**src/rtl/btn_event_arbiter_if.sv**
```systemverilog
// Event stream handshake between btn_event_arbiter and its consumer.
//   ev_valid : FIFO head holds an event (source -> sink)
//   ev_id    : channel index of the head event, 0 when empty (source -> sink)
//   ev_ready : sink accepts the head this cycle (sink -> source)
interface btn_event_arbiter_if #(
  parameter int IDW = 2
);
  logic           ev_valid;
  logic           ev_ready;
  logic [IDW-1:0] ev_id;

  modport master (output ev_valid, output ev_id, input ev_ready);
  modport slave  (input ev_valid, input ev_id, output ev_ready);
endinterface

```
**src/rtl/btn_event_arbiter.sv**
```systemverilog
// btn_event_arbiter: turns per-button press pulses into one ordered stream of
// button-ID events. Each channel edge-detects and holds off its pulse, keeps
// a pending flag, and a round-robin arbiter pushes one pending channel per
// cycle into a small FWFT FIFO that the consumer drains with valid/ready.
//   clk, rstn   : clock, async active-low reset
//   pulse       : debounced press pulses, one bit per button
//   ev          : event stream (master side of btn_event_arbiter_if)
//   pending     : per-channel press latched, not yet granted
//   ev_overflow : sticky lost-press flag, cleared by clr_ovf (set wins)

// Per-channel front end: edge detect, holdoff counter, pending flag.
module btn_event_chan #(
  parameter int HOLDOFF = 8
) (
  input  logic clk,
  input  logic rstn,
  input  logic pulse_i,
  input  logic grant_i,
  output logic pending_o,
  output logic lost_o
);
  logic       pulse_d_q;
  logic [7:0] hold_q, hold_d;
  logic       pend_q, pend_d;
  logic       acc;

  // pulse_d resets to 0, so a pulse already high at release reads as a rise.
  assign acc = pulse_i & ~pulse_d_q & (hold_q == 8'd0);

  always_comb begin
    hold_d = hold_q;
    pend_d = pend_q;
    if (acc)                 hold_d = 8'(HOLDOFF);
    else if (hold_q != 8'd0) hold_d = hold_q - 8'd1;
    // A new press always wins over a same-cycle grant, so pending stays set.
    if (acc)          pend_d = 1'b1;
    else if (grant_i) pend_d = 1'b0;
  end

  assign lost_o    = acc & pend_q & ~grant_i;
  assign pending_o = pend_q;

  always_ff @(posedge clk or negedge rstn) begin
    if (!rstn) begin
      pulse_d_q <= 1'b0;
      hold_q    <= 8'd0;
      pend_q    <= 1'b0;
    end else begin
      pulse_d_q <= pulse_i;
      hold_q    <= hold_d;
      pend_q    <= pend_d;
    end
  end
endmodule

module btn_event_arbiter #(
  parameter int N       = 4,
  parameter int HOLDOFF = 8,
  parameter int DEPTH   = 4,
  parameter int IDW     = $clog2(N)
) (
  input  logic                 clk,
  input  logic                 rstn,
  input  logic [N-1:0]         pulse,
  btn_event_arbiter_if.master  ev,
  output logic [N-1:0]         pending,
  output logic                 ev_overflow,
  input  logic                 clr_ovf
);
  localparam int AW = $clog2(DEPTH);
  localparam int CW = AW + 1;

  logic [N-1:0]   grant, lost;
  logic [IDW-1:0] rr_last_q, rr_last_d;
  logic [IDW-1:0] gnt_idx;
  logic           gnt_found, gnt_en;
  logic [AW-1:0]  wr_ptr_q, wr_ptr_d, rd_ptr_q, rd_ptr_d;
  logic [CW-1:0]  count_q, count_d;
  logic           ovf_q, ovf_d;
  logic           push, pop;
  logic [IDW-1:0] mem_q [DEPTH];

  for (genvar g = 0; g < N; g++) begin : g_chan
    assign grant[g] = gnt_en & (gnt_idx == IDW'(g));
    btn_event_chan #(.HOLDOFF(HOLDOFF)) u_chan (
      .clk       (clk),
      .rstn      (rstn),
      .pulse_i   (pulse[g]),
      .grant_i   (grant[g]),
      .pending_o (pending[g]),
      .lost_o    (lost[g])
    );
  end

  // Round robin: first pending above rr_last, else first pending at or below.
  always_comb begin
    gnt_found = 1'b0;
    gnt_idx   = '0;
    for (int i = 0; i < N; i++) begin
      if (!gnt_found && pending[i] && (i > int'(rr_last_q))) begin
        gnt_found = 1'b1;
        gnt_idx   = IDW'(i);
      end
    end
    for (int i = 0; i < N; i++) begin
      if (!gnt_found && pending[i] && (i <= int'(rr_last_q))) begin
        gnt_found = 1'b1;
        gnt_idx   = IDW'(i);
      end
    end
  end

  // Registered count only: a pop this cycle does not free a slot until next.
  assign gnt_en = gnt_found & (count_q < CW'(DEPTH));
  assign push   = gnt_en;
  assign pop    = (count_q != '0) & ev.ev_ready;

  always_comb begin
    rr_last_d = gnt_en ? gnt_idx : rr_last_q;
    wr_ptr_d  = wr_ptr_q + AW'(push);
    rd_ptr_d  = rd_ptr_q + AW'(pop);
    count_d   = count_q + CW'(push) - CW'(pop);
    ovf_d     = ovf_q;
    if (|lost)        ovf_d = 1'b1;
    else if (clr_ovf) ovf_d = 1'b0;
  end

  always_ff @(posedge clk or negedge rstn) begin
    if (!rstn) begin
      rr_last_q <= IDW'(N - 1);
      wr_ptr_q  <= '0;
      rd_ptr_q  <= '0;
      count_q   <= '0;
      ovf_q     <= 1'b0;
    end else begin
      rr_last_q <= rr_last_d;
      wr_ptr_q  <= wr_ptr_d;
      rd_ptr_q  <= rd_ptr_d;
      count_q   <= count_d;
      ovf_q     <= ovf_d;
    end
  end

  // Storage needs no reset: the head is gated to 0 whenever count is 0.
  always_ff @(posedge clk) begin
    if (push) mem_q[wr_ptr_q] <= gnt_idx;
  end

  assign ev.ev_valid = (count_q != '0);
  assign ev.ev_id    = (count_q != '0) ? mem_q[rd_ptr_q] : '0;
  assign ev_overflow = ovf_q;
endmodule
```
**src/flat_wrapper.sv**
```systemverilog
// flat-port wrapper written by rule: the top's interface ports become plain ports
module btn_event_arbiter_flat 
#(
  parameter int N       = 4,
  parameter int HOLDOFF = 8,
  parameter int DEPTH   = 4,
  parameter int IDW     = $clog2(N)
)
  (clk, rstn, pulse, pending, ev_overflow, clr_ovf, ev_ev_valid, ev_ev_id, ev_ev_ready);
  btn_event_arbiter_if #(.IDW(IDW)) ev_i ();
  input  logic clk;
  input  logic rstn;
  input  logic [N-1:0] pulse;
  output logic [N-1:0] pending;
  output logic ev_overflow;
  input  logic clr_ovf;
  output wire logic [$bits(ev_i.ev_valid)-1:0] ev_ev_valid;
  output wire logic [$bits(ev_i.ev_id)-1:0] ev_ev_id;
  input wire logic [$bits(ev_i.ev_ready)-1:0] ev_ev_ready;
  assign ev_ev_valid = ev_i.ev_valid;
  assign ev_ev_id = ev_i.ev_id;
  assign ev_i.ev_ready = ev_ev_ready;
  btn_event_arbiter #(.N(N), .HOLDOFF(HOLDOFF), .DEPTH(DEPTH), .IDW(IDW)) u_core (.clk(clk), .rstn(rstn), .pulse(pulse), .ev(ev_i), .pending(pending), .ev_overflow(ev_overflow), .clr_ovf(clr_ovf));
endmodule
```
**config.mk**
```make
export PLATFORM = ihp-sg13g2
export DESIGN_NAME = btn_event_arbiter_flat
export DESIGN_NICKNAME = d
export VERILOG_FILES = /design/src/rtl/btn_event_arbiter_if.sv /design/src/rtl/btn_event_arbiter.sv /design/src/flat_wrapper.sv
export SDC_FILE = /design/constraint.sdc
export NUM_CORES = 1
export LEC_CHECK = 0
export BUFFER_PORTS_ARGS = -buffer_cell sg13g2_buf_2
export CELL_PAD_IN_SITES_DETAIL_PLACEMENT = 0
export CELL_PAD_IN_SITES_GLOBAL_PLACEMENT = 2
export CORE_MARGIN = 20
export CORE_UTILIZATION = 38
export DETAILED_ROUTE_END_ITERATION = 12
export GPL_ROUTABILITY_DRIVEN = 0
export HOLD_SLACK_MARGIN = 0.08
export PLACE_DENSITY_LB_ADDON = 0.1
export SYNTH_ARGS = -nofsm -noshare
export SYNTH_HDL_FRONTEND = slang
export SYNTH_HIERARCHICAL = 1
export SYNTH_SLANG_ARGS = --single-unit
```
**constraint.sdc**
```tcl
create_clock -name clk -period 1.1 [get_ports clk]
set_input_delay 0.22 -clock clk [delete_from_list [all_inputs] [get_ports clk]]
set_output_delay 0.22 -clock clk [all_outputs]
set_load 0.1 [all_outputs]
```
==> results by group, run 1 <==
Run status
  – Status: finished with violations
  – Failing checks: fanout limit, setup timing

Timing
  – Hold_ws: 0.109 ns
  – Fin. max-slew vios: 0
  – Fin. Hold Viols: 0
  – Worst slew pin tran: 0.226 ns
  – PnR worst setup slack: -0.0917 ns
  – Max_slew headroom: 91.0%
  – Max-fanout violation count: 1
  – Final setup fails: 4
  – RSZ-0062 raised after global routing: yes
  – Fmax: 0.839 GHz
  – Clk_skew: 0.00526 ns
  – Clock period minus worst slack: 1.19 ns
  – Final period utilization: 108%

Floorplanning
  – Die area: 24100 sq um
  – CORE AREA: 12600 sq um
  – Die W: 155 um
  – TAP cells: 0
  – IO Count: 16
  – Starting Density: 40.2%
  – Die extent in y: 155 um
  – Cell Rows: 29

CTS
  – Max Root-Sink Buffers: 2
  – CTS tree: done
  – Htree depth: 4
  – Clock transition at the registers of the reported paths: 0.03 ns
  – Clock Tree Root: buf_4
  – CTS buffer count: 17
  – Skew-Pair Late Insertion Delay: 0.33 ns
  – # clock sinks: 58

Logic synthesis
  – Synth Register Bits: 58
  – Post-synthesis mux area share: 4.74%
  – Register area share after synthesis: 56.3%
  – Yosys top cell area share: 56.3%
  – Synth Warn #: 8
  – Top FF cell, synth: dfrbpq_1
  – Avg Cell Area, Syn: 18.3 sq um
  – Yosys cell types: 31
  – Compound-gate portion of the synthesized area: 10.6%
  – Area leader, netlist: dfrbpq_1
  – Main combinational cell family by area after synthesis: simple AND/OR/NAND/NOR gates
  – Synth top area cells: dfrbpq_1 (56%), o21ai_1 (4.1%), nand2b_1 (3.8%)
  – Simple-gate share of the synthesized area: 23.9%
  – Syn Inst Count: 276
  – Synth Cell Area: 5050 sq um
  – Xor/xnor share of the synthesized area: 0.862%

Route
  – Via/cell ratio: 5.76
  – Routed Antenna Nets: 0
  – Remaining DRCs: 0
  – DRT iter0 DRCs: 77
  – Pre-antenna DRT Iters: 4
  – WL/cell: 21.2 um
  – Total wire length: 7850 um
  – Routed via count: 2132

Critical path
  – Critical path, cell by cell: mux4_1 -> and2_2 -> buf_16
  – Crit-path max cell delay: 0.23 ns
  – Worst-path fanout max: 3
  – Worst endpoint required time: 0.88 ns
  – Worst setup EP type: primary output
  – CP arrival: 0.97 ns
  – Slowest-stage cell, CP: mux4_1
  – Critical path class: register to primary output
  – Startpoint Class: register

Global route
  – GR Overflow Total: 0
  – GRT Metal2 Usage: 11.9%
  – Gr busiest metal: Metal2
  – Largest net degree at the start of global routing: 17
  – GRT Overall Usage: 4.83%
  – Initial antenna violation count: 0
  – Vias in the first global route: 2299
  – First-pass GRT wire length: 13000 um
  – Global routing usage on Metal4: 0%
  – GRT Metal3 Usage: 7.85%

Final layout
  – Number of fill cells in the layout: 718
  – Most frequent cells in the layout: dfrbpq_1 (49), buf_1 (45), o21ai_1 (23)
  – Share of layout cells above drive strength 1: 18.6%
  – Ant. Diodes: 0
  – Commonest non-fill, non-tap cell in the layout: dfrbpq_1
  – Fin cells: 370
  – Nets: 367
  – Fin area: 6270 sq um
  – Area delta synth->final: 24.2%

Place
  – IO buf count: 15
  – Placed Instances: 328
  – Worst slack, placed: -0.00114 ns
  – Cell Area, Placed: 5490 sq um
  – DP Wirelength: 5680 um

Flow run
  – Max_cap viols: 0

Power
  – Max IR drop VDD: 11500 uV
  – Overall power: 0.00901 W
  – Leak: 435 nW
  – P per Cell Area: 1440 nW/um^2

Min path
  – HP Class: input port to register
==> sequential cells by signal, summed over array words and instances, names as in the netlist <==
signal                          flops
u_core/count_q                      3
u_core/ev_overflow                  1
u_core/g_chan.u_chan/hold_q        32
u_core/g_chan.u_chan/pending_o      4
u_core/g_chan.u_chan/pulse_d_q      4
u_core/mem_q                        8
u_core/rd_ptr_q                     2
u_core/rr_last_q                    2
u_core/wr_ptr_q                     2
==> cells by family after synthesis <==
logic type,after synthesis
other cells,1
compound gates,54
flops,58
simple gates,126
xor+xnor,3
mux,11
buf+inv,23
==> synth_stat cells, drive strengths merged (4+ instances only) <==
master,instances
a21o,10
nor2b,7
inv,15
a21oi,16
buf,8
or2,13
nor2,20
o21ai,23
and2,4
nand2,15
mux2,9
nor4,12
nor3,20
nand2b,21
or4,4
dfrbpq,58
a22oi,5
==> final cells by class <==
type | count | area, sq um | share of cell area, %
timing repair buffer | 65 | 719 | 11.5
clock buffer | 24 | 443 | 7.06
clock inverter | 6 | 32.7 | 0.521
tie | 8 | 58.1 | 0.926
sequential | 58 | 2860 | 45.6
multi-input combinational | 194 | 2080 | 33.2
inverter | 15 | 81.6 | 1.30
==> critical path, delay by kind of cell, from the launching register on <==
family,cells,cell delay (ns)
flops,1,0.21
simple gates,1,0.10
buf+inv,1,0.09
mux,1,0.23
==> per-stage QoR <==
| stage | setup TNS, ns | util [%] |
|---|---|---|
| floorplan | -0.198 | - |
| global placement | 0 | 43.7 |
| detailed placement | -0.00114 | 43.7 |
| CTS | -0.303 | 49.3 |
| global route | -0.515 | 49.9 |
| finish | -0.251 | 49.9 |
==> path summary, 6_finish.rpt <==
| path | to | cells past startpoint | slack [ns] | start |
|---|---|---|---|---|
| max in group asynchronous | u_core/g_chan[2].u_chan/hold_q[0]$_DFFE_PN0P_ | 3 | 0.67 | rstn |
| worst max register to register | u_core/ev_overflow$_DFFE_PN0P_ | 8 | -0.01 | u_core/g_chan[3].u_chan/pending_o$_DFFE_PN0P_ |
| worst min-delay path | u_core/rd_ptr_q[1]$_DFF_PN0_ | 3 | 0.11 | ev_ev_ready |
| worst max-delay path | ev_ev_id[1] | 3 | -0.09 | u_core/rd_ptr_q[0]$_DFF_PN0_ |
| min in group asynchronous | u_core/g_chan[1].u_chan/hold_q[6]$_DFFE_PN0P_ | 1 | 0.15 | rstn |
| worst min register to register | u_core/g_chan[0].u_chan/hold_q[0]$_DFFE_PN0P_ | 1 | 0.28 | u_core/g_chan[0].u_chan/hold_q[0]$_DFFE_PN0P_ |
==> routing by layer <==
metal   vias up  share of wire [%]  wire length [um]
Metal3       17                 45              3550
Metal1     1184                  -                 -
Metal2      931                 53              4180
Metal4        0                1.6               122
Metal5        -                  0                 0
==> repair_timing <==
item                                    in CTS  in global routing
pin swaps                                    2                  3
hold buffers                                 5                  0
endpoints found under the setup margin       7                  8
resized for setup                           17                  9
hold endpoints to repair                     5                  0
setup buffers                                5                  2
==> where the power goes <==
part / internal, W / switching, W / total [W]
Combinational: 0.00138 / 0.00165 / 0.00304
Clock: 0.00118 / 0.000636 / 0.00182
Sequential: 0.00381 / 0.000337 / 0.00415
Total: 0.00638 / 0.00263 / 0.00901
Power figures use the tool's default switching activity.
==> inputs of run 2 (changes only) <==
--- a/config.mk
+++ b/config.mk
@@ -5,11 +5,12 @@
 export SDC_FILE = /design/constraint.sdc
 export NUM_CORES = 1
 export LEC_CHECK = 0
+export ABC_AREA = 1
 export BUFFER_PORTS_ARGS = -buffer_cell sg13g2_buf_2
 export CELL_PAD_IN_SITES_DETAIL_PLACEMENT = 0
 export CELL_PAD_IN_SITES_GLOBAL_PLACEMENT = 2
 export CORE_MARGIN = 20
-export CORE_UTILIZATION = 38
+export CORE_UTILIZATION = 36
 export DETAILED_ROUTE_END_ITERATION = 12
 export GPL_ROUTABILITY_DRIVEN = 0
 export HOLD_SLACK_MARGIN = 0.08
==> run 2 against run 1 <==
The flow still finishes with violations (fanout limit, setup timing). Die area increased by 1.2%. First-iteration DRC count is 19% lower. Final cell count grew 15%. Hold slack barely moved. Via count is the same. Area after synthesis decreased by 3.7%. Critical path type is now register to register. Critical endpoint is now u_core/ev_overflow$_DFFE_PN0P_.
==> results by group, run 2 <==
Logic synthesis
  – Compound-gate portion of the synthesized area: 8.69% (was 10.6%)
  – Register area share after synthesis: 58.4% (was 56.3%)
  – Area leader, netlist: dfrbpq_1 (unchanged)
  – Avg Cell Area, Syn: 16.4 sq um (was 18.3 sq um)
  – Synth Register Bits: 58 (unchanged)
  – Synth Cell Area: 4860 sq um (was 5050 sq um)
  – Main combinational cell family by area after synthesis: simple AND/OR/NAND/NOR gates (unchanged)
  – Simple-gate share of the synthesized area: 24.9% (was 23.9%)
  – Yosys cell types: 20 (was 31)
  – Syn Inst Count: 297 (was 276)
  – Most frequent cell after synthesis: dfrbpq_1 (unchanged)
  – Top cells by instance count after synthesis: dfrbpq_1 (58), nand2_1 (57), inv_1 (38), nor2_1 (24), o21ai_1 (21) (was dfrbpq_1 (58), o21ai_1 (23), nand2b_1 (21), nor2_1 (19))
  – Top FF cell, synth: dfrbpq_1 (unchanged)
  – Post-synthesis mux area share: 0% (was 4.74%)
  – Yosys top cell area share: 58.4% (was 56.3%)
  – Synth Warn #: 8 (unchanged)
  – Xor/xnor share of the synthesized area: 2.99% (was 0.862%)
  – Synth top area cells: dfrbpq_1 (58%), nand2_1 (8.5%), inv_1 (4.3%) (was dfrbpq_1 (56%), o21ai_1 (4.1%), nand2b_1 (3.8%))

Timing
  – Worst slew pin tran: 0.220 ns (was 0.226 ns)
  – Max-fanout violation count: 1 (unchanged)
  – RSZ-0062 raised after global routing: yes (unchanged)
  – Clock period minus worst slack: 1.23 ns (was 1.19 ns)
  – PnR worst setup slack: -0.133 ns (was -0.0917 ns)
  – Max_slew headroom: 91.2% (was 91.0%)
  – Final period utilization: 112% (was 108%)
  – Final setup fails: 15 (was 4)
  – Clk_skew: 0.00434 ns (was 0.00526 ns)
  – Hold_ws: 0.110 ns (was 0.109 ns)
  – Fin. max-slew vios: 0 (unchanged)
  – Fmax: 0.811 GHz (was 0.839 GHz)
  – Fin. Hold Viols: 0 (unchanged)

Critical path
  – Worst-path fanout max: 3 (unchanged)
  – Crit-path max cell delay: 0.20 ns (was 0.23 ns)
  – Slowest-stage cell, CP: dfrbpq_2 (was mux4_1)
  – CP arrival: 1.44 ns (was 0.97 ns)
  – Critical path class: register to register (was register to primary output)
  – Critical path, cell by cell: nor2_2 -> nor2b_2 -> nor2b_2 -> nand2_1 -> nor2_1 -> nor2b_1 -> nand3_1 -> inv_2 -> nand2_2 -> nor2_2 -> nand2b_1 -> nor2_2 -> nor4_2 -> o21ai_1 (was mux4_1 -> and2_2 -> buf_16)
  – Worst endpoint required time: 1.31 ns (was 0.88 ns)
  – Startpoint Class: register (unchanged)
  – Crit path top cell by count: nor2_2
  – Worst setup EP type: register (was primary output)

Global route
  – Vias in the first global route: 2221 (was 2299)
  – GR Overflow Total: 0 (unchanged)
  – First-pass GRT wire length: 12500 um (was 13000 um)
  – GRT Overall Usage: 4.64% (was 4.83%)
  – Largest net degree at the start of global routing: 17 (unchanged)
  – Initial antenna violation count: 0 (unchanged)

Final layout
  – Max reg flops: 32 (unchanged)
  – Most frequent cells in the layout: buf_1 (66), nand2_1 (50), dfrbpq_1 (50) (was dfrbpq_1 (49), buf_1 (45), o21ai_1 (23))
  – Share of layout cells above drive strength 1: 24.9% (was 18.6%)
  – Nets: 421 (was 367)
  – Number of fill cells in the layout: 783 (was 718)
  – Fin cells: 426 (was 370)
  – Ant. Diodes: 0 (unchanged)
  – Commonest non-fill, non-tap cell in the layout: buf_1 (was dfrbpq_1)
  – Reg area: 2860 sq um (about the same)
  – Biggest regs: u_core/g_chan.u_chan/hold_q x32, u_core/mem_q x8 (unchanged)
  – Area of the multi-input gates: 1870 sq um (was 2080 sq um)
  – Area delta synth->final: 32.6% (was 24.2%)
  – Biggest register: u_core/g_chan.u_chan/hold_q (unchanged)

Route
  – DRT iter0 DRCs: 62 (was 77)
  – Pre-antenna DRT Iters: 4 (unchanged)
  – Routed Antenna Nets: 0 (unchanged)
  – Total wire length: 7500 um (was 7850 um)
  – Remaining DRCs: 0 (unchanged)
  – Via/cell ratio: 5.00 (was 5.76)
  – Routed via count: 2132 (unchanged)
  – WL/cell: 17.6 um (was 21.2 um)

CTS
  – # clock sinks: 58 (unchanged)
  – Htree depth: 4 (unchanged)
  – CTS buffer count: 17 (unchanged)
  – Max Root-Sink Buffers: 2 (unchanged)
  – Clock Tree Root: buf_4 (unchanged)
  – CTS tree: done (unchanged)
  – Skew-Pair Late Insertion Delay: 0.33 ns (about the same)
  – Clock transition at the registers of the reported paths: 0.03 ns (about the same)

Floorplanning
  – Die W: 156 um (was 155 um)
  – Cell Rows: 30 (was 29)
  – CORE AREA: 13100 sq um (was 12600 sq um)
  – Starting Density: 37.1% (was 40.2%)
  – IO Count: 16 (unchanged)
  – Die area: 24400 sq um (was 24100 sq um)
  – TAP cells: 0 (unchanged)
  – Die extent in y: 156 um (was 155 um)

Min path
  – HP Class: input port to async pin (was input port to register)

Place
  – DP Wirelength: 5570 um (was 5680 um)
  – Placed Instances: 376 (was 328)
  – IO buf count: 15 (unchanged)

Run status
  – Status: finished with violations (unchanged)
  – Failing checks: fanout limit, setup timing (unchanged)

Power
  – Max IR drop VDD: 23400 uV (was 11500 uV)
  – Leak: 455 nW (was 435 nW)
  – P per Cell Area: 1570 nW/um^2 (was 1440 nW/um^2)

Flow run
  – Max_cap viols: 0 (unchanged)
## run 2: cell types whose count changed after synthesis, sizes merged, moves of 14 or more
cell and delta:
nand2 +49, inv +27, nor3 -16, nand2b -15, nand3 +14
## run 2: cells by family after synthesis
kind of cell,after synthesis
AND/OR/NAND/NOR,141
AO/OA/AOI/OAI,45
buffers and inverters,42
other,1
XOR/XNOR,10
flip-flops,58
## run 2: area by class of cell
cell class | count | share of cell area, %
clock inverter | 6 | 0.506
sequential | 58 | 44.3
clock buffer | 26 | 7.09
tie | 8 | 0.900
inverter | 42 | 3.88
multi-input combinational | 196 | 29.0
timing repair buffer | 90 | 14.3
## run 2: routing by layer
layer   global-route usage, %  routed length, um
Metal3                   7.52               3310
Metal2                   11.5               4130
Metal5                      0                  0
Metal4                      0                 55
## run 2: critical path: cells and delay by family (launching register included)
kind | cells | cell delay, ns
buf+inv | 1 | 0.06
simple gates | 12 | 0.79
flops | 1 | 0.20
compound gates | 1 | 0.06
## run 2: stage by stage
| stage | total power, W | setup TNS [ns] | util [%] | area (sq um) | worst slack (ns) |
|---|---|---|---|---|---|
| after global placement | 0.00751 | -0.253 | 42.3 | 5550 | -0.124 |
| after floorplan | 0.00656 | -1.16 | - | 4960 | -0.331 |
| final | 0.0101 | -1.01 | 49.2 | 6450 | -0.133 |
| after global routing | 0.0107 | -2.69 | 49.2 | 6450 | -0.243 |
| after detailed placement | 0.00752 | -0.580 | 42.3 | 5550 | -0.194 |
| after CTS | 0.00986 | -0.956 | 48.0 | 6300 | -0.156 |
## run 2: where the power goes
group,internal [W],switching (W)
clock network,0.00120,0.000646
logic,0.00175,0.00203
registers,0.00414,0.000354
## run 2: what timing repair did
action,in CTS,in global routing
setup buffers,14,10
hold buffers,5,0
pin swaps,12,10
gates cloned,0,0
gates resized for setup,24,22
setup endpoints to repair,20,27
hold endpoints to repair,5,0
## run 2: path summary, 6_finish.rpt
path	slack [ns]	depth (start not counted)	endpoint	startpoint
setup / recovery	-0.13	14	u_core/ev_overflow$_DFFE_PN0P_	u_core/rr_last_q[0]$_DFFE_PN1P_
hold / removal	0.11	1	u_core/g_chan[3].u_chan/hold_q[6]$_DFFE_PN0P_	rstn
setup reg to reg	-0.13	14	u_core/ev_overflow$_DFFE_PN0P_	u_core/rr_last_q[0]$_DFFE_PN1P_
hold reg to reg	0.27	2	u_core/g_chan[2].u_chan/hold_q[7]$_DFFE_PN0P_	u_core/g_chan[2].u_chan/hold_q[7]$_DFFE_PN0P_
max in group asynchronous	0.67	3	u_core/g_chan[2].u_chan/hold_q[6]$_DFFE_PN0P_	rstn
min in group clk	0.13	3	u_core/rd_ptr_q[0]$_DFF_PN0_	ev_ev_ready
==> inputs of run 3 (changes only) <==
--- a/config.mk
+++ b/config.mk
@@ -11,10 +11,12 @@
 export CELL_PAD_IN_SITES_GLOBAL_PLACEMENT = 2
 export CORE_MARGIN = 20
 export CORE_UTILIZATION = 36
+export CTS_CLUSTER_DIAMETER = 100
 export DETAILED_ROUTE_END_ITERATION = 12
 export GPL_ROUTABILITY_DRIVEN = 0
 export HOLD_SLACK_MARGIN = 0.08
 export PLACE_DENSITY_LB_ADDON = 0.1
+export RECOVER_POWER = 25
 export SYNTH_ARGS = -nofsm -noshare
 export SYNTH_HDL_FRONTEND = slang
 export SYNTH_HIERARCHICAL = 1
==> run 3 against run 2 <==
The run still ends with fanout limit, setup timing unresolved. Critical endpoint unchanged. First-iteration DRC count is 4.8% lower. Combinational power barely moved. Power hardly changed. Sequential share of layout area grew 0.19 points. Highest routed layer unchanged. Core utilization fell by 0.21 points. Clock-buffer cell count is the same. Routed wire length barely moved. Clock skew about the same. Global-route usage unchanged. Sequential power about the same.
==> results by group, run 3 (same netlist as run 2, synthesis figures left out) <==
Run status
  – Status: finished with violations (unchanged)
  – Failing checks: fanout limit, setup timing (unchanged)

Floorplanning
  – Die extent in y: 156 um (unchanged)
  – Die W: 156 um (unchanged)
  – IO Count: 16 (unchanged)
  – Cell Rows: 30 (unchanged)
  – CORE AREA: 13100 sq um (unchanged)
  – Die area: 24400 sq um (unchanged)
  – TAP cells: 0 (unchanged)
  – Starting Density: 37.1% (unchanged)

Route
  – Via/cell ratio: 5.01 (was 5.00)
  – Remaining DRCs: 0 (unchanged)
  – Routed via count: 2136 (was 2132)
  – Routed Antenna Nets: 0 (unchanged)
  – Total wire length: 7490 um (was 7500 um)
  – DRT iter0 DRCs: 59 (was 62)
  – WL/cell: 17.6 um (about the same)
  – Pre-antenna DRT Iters: 4 (unchanged)

Timing
  – Clk_skew: 0.00434 ns (about the same)
  – Max_slew headroom: 91.2% (unchanged)
  – Final setup fails: 15 (unchanged)
  – Hold_ws: 0.131 ns (was 0.110 ns)
  – Fin. max-slew vios: 0 (unchanged)
  – Fin. Hold Viols: 0 (unchanged)
  – PnR worst setup slack: -0.134 ns (was -0.133 ns)
  – Fmax: 0.811 GHz (about the same)
  – Max-fanout violation count: 1 (unchanged)
  – RSZ-0062 raised after global routing: yes (unchanged)
  – Worst slew pin tran: 0.220 ns (unchanged)
  – Final period utilization: 112% (about the same)
  – Clock period minus worst slack: 1.23 ns (about the same)

Power
  – Overall power: 0.0101 W (about the same)
  – Max IR drop VDD: 23400 uV (about the same)
  – Leak: 456 nW (was 455 nW)
  – P per Cell Area: 1570 nW/um^2 (about the same)

CTS
  – Max Root-Sink Buffers: 2 (unchanged)
  – CTS buffer count: 17 (unchanged)
  – Skew-Pair Late Insertion Delay: 0.33 ns (about the same)
  – # clock sinks: 58 (unchanged)
  – Htree depth: 4 (unchanged)
  – CTS tree: done (unchanged)
  – Clock Tree Root: buf_4 (unchanged)
  – Clock transition at the registers of the reported paths: 0.03 ns (about the same)

Critical path
  – CP arrival: 1.44 ns (about the same)
  – Startpoint Class: register (unchanged)
  – Worst endpoint required time: 1.31 ns (about the same)
  – Worst-path fanout max: 3 (unchanged)
  – Worst setup EP type: register (unchanged)
  – Critical path class: register to register (unchanged)

Final layout
  – Ant. Diodes: 0 (unchanged)
  – Biggest register: u_core/g_chan.u_chan/hold_q (unchanged)
  – Fin cells: 426 (unchanged)
  – Area delta synth->final: 32.1% (was 32.6%)
  – Biggest regs: u_core/g_chan.u_chan/hold_q x32, u_core/mem_q x8 (unchanged)
  – Share of layout cells above drive strength 1: 23.9% (was 24.9%)
  – Number of fill cells in the layout: 787 (was 783)
  – Area of the multi-input gates: 1870 sq um (unchanged)
  – Reg area: 2860 sq um (unchanged)
  – Commonest non-fill, non-tap cell in the layout: buf_1 (unchanged)
  – Max reg flops: 32 (unchanged)
  – Nets: 421 (unchanged)
  – Most frequent cells in the layout: buf_1 (70), nand2_1 (50), dfrbpq_1 (50) (was buf_1 (66), nand2_1 (50), dfrbpq_1 (50))

Global route
  – Vias in the first global route: 2221 (unchanged)
  – Largest net degree at the start of global routing: 17 (unchanged)
  – First-pass GRT wire length: 12500 um (unchanged)
  – GRT Overall Usage: 4.64% (unchanged)
  – Initial antenna violation count: 0 (unchanged)
  – GR Overflow Total: 0 (unchanged)

Min path
  – HP Class: input port to register (was input port to async pin)

Flow run
  – Max_cap viols: 0 (unchanged)

Place
  – DP Wirelength: 5570 um (unchanged)
  – Placed Instances: 376 (unchanged)
  – Worst slack, placed: -0.194 ns (unchanged)
  – IO buf count: 15 (unchanged)
## run 3: changes by cell type in the layout (fill, tap and decap cells not counted)
| cell | previous run | this run |
|---|---|---|
| buf_8 | 24 | 23 |
| buf_1 | 66 | 70 |
| buf_4 | 5 | 4 |
| buf_2 | 15 | 13 |
## run 3: through the flow
stage / cell area [sq um] / TNS (ns) / util (%)
2_1_floorplan: 4960 / -1.16 / -
3_3_place_gp: 5550 / -0.253 / 42.3
3_5_place_dp: 5550 / -0.580 / 42.3
4_1_cts: 6300 / -0.956 / 48.0
5_1_grt: 6420 / -2.69 / 48.9
6_report: 6420 / -1.01 / 48.9
## run 3: metal layers
layer / track usage, % / wire (um) / up-vias
Metal1: - / - / 1231
Metal2: 11.5 / 4120 / 897
Metal3: 7.52 / 3320 / 8
Metal4: 0 / 55 / 0
Metal5: 0 / 0 / -
## run 3: path summary, 6_finish.rpt
check / from / end / slack, ns / cells past startpoint
max in group asynchronous: rstn / u_core/g_chan[3].u_chan/hold_q[3]$_DFFE_PN0P_ / 0.42 / 3
setup reg to reg: u_core/rr_last_q[0]$_DFFE_PN1P_ / u_core/ev_overflow$_DFFE_PN0P_ / -0.13 / 14
setup / recovery: u_core/rr_last_q[0]$_DFFE_PN1P_ / u_core/ev_overflow$_DFFE_PN0P_ / -0.13 / 14
hold / removal: ev_ev_ready / u_core/rd_ptr_q[0]$_DFF_PN0_ / 0.13 / 3
min in group asynchronous: rstn / u_core/g_chan[3].u_chan/hold_q[6]$_DFFE_PN0P_ / 0.14 / 1
hold reg to reg: u_core/g_chan[2].u_chan/hold_q[7]$_DFFE_PN0P_ / u_core/g_chan[2].u_chan/hold_q[7]$_DFFE_PN0P_ / 0.27 / 2
## run 3: final cells by class
class                      instances  area share (%)
multi-input combinational        196            29.1
sequential                        58            44.5
clock buffer                      26            7.12
timing repair buffer              90            14.0
clock inverter                     6           0.509
inverter                          42            3.90
tie                                8           0.904
## run 3: where the power goes
part           internal (W)  switching [W]
clock               0.00120       0.000646
sequential          0.00414       0.000354
combinational       0.00174        0.00203
## run 3: repair_timing
item | CTS | global route
hold buffers | 5 | 0
gates resized for setup | 24 | 22
setup endpoints to repair | 20 | 27
pin swaps | 12 | 10
endpoints found under the hold margin | 5 | 0
setup buffers | 14 | 10
## run 3: critical path, cell delays in order, from the launching register on
cell and delay [ns]:
dfrbpq_2 0.20, nor2_2 0.04, nor2b_2 0.06, nor2b_2 0.05, nand2_1 0.03, nor2_1 0.03, nor2b_1 0.08, nand3_1 0.11
inv_2 0.06, nand2_2 0.07, nor2_2 0.05, nand2b_1 0.09, nor2_2 0.04, nor4_2 0.14, o21ai_1 0.06
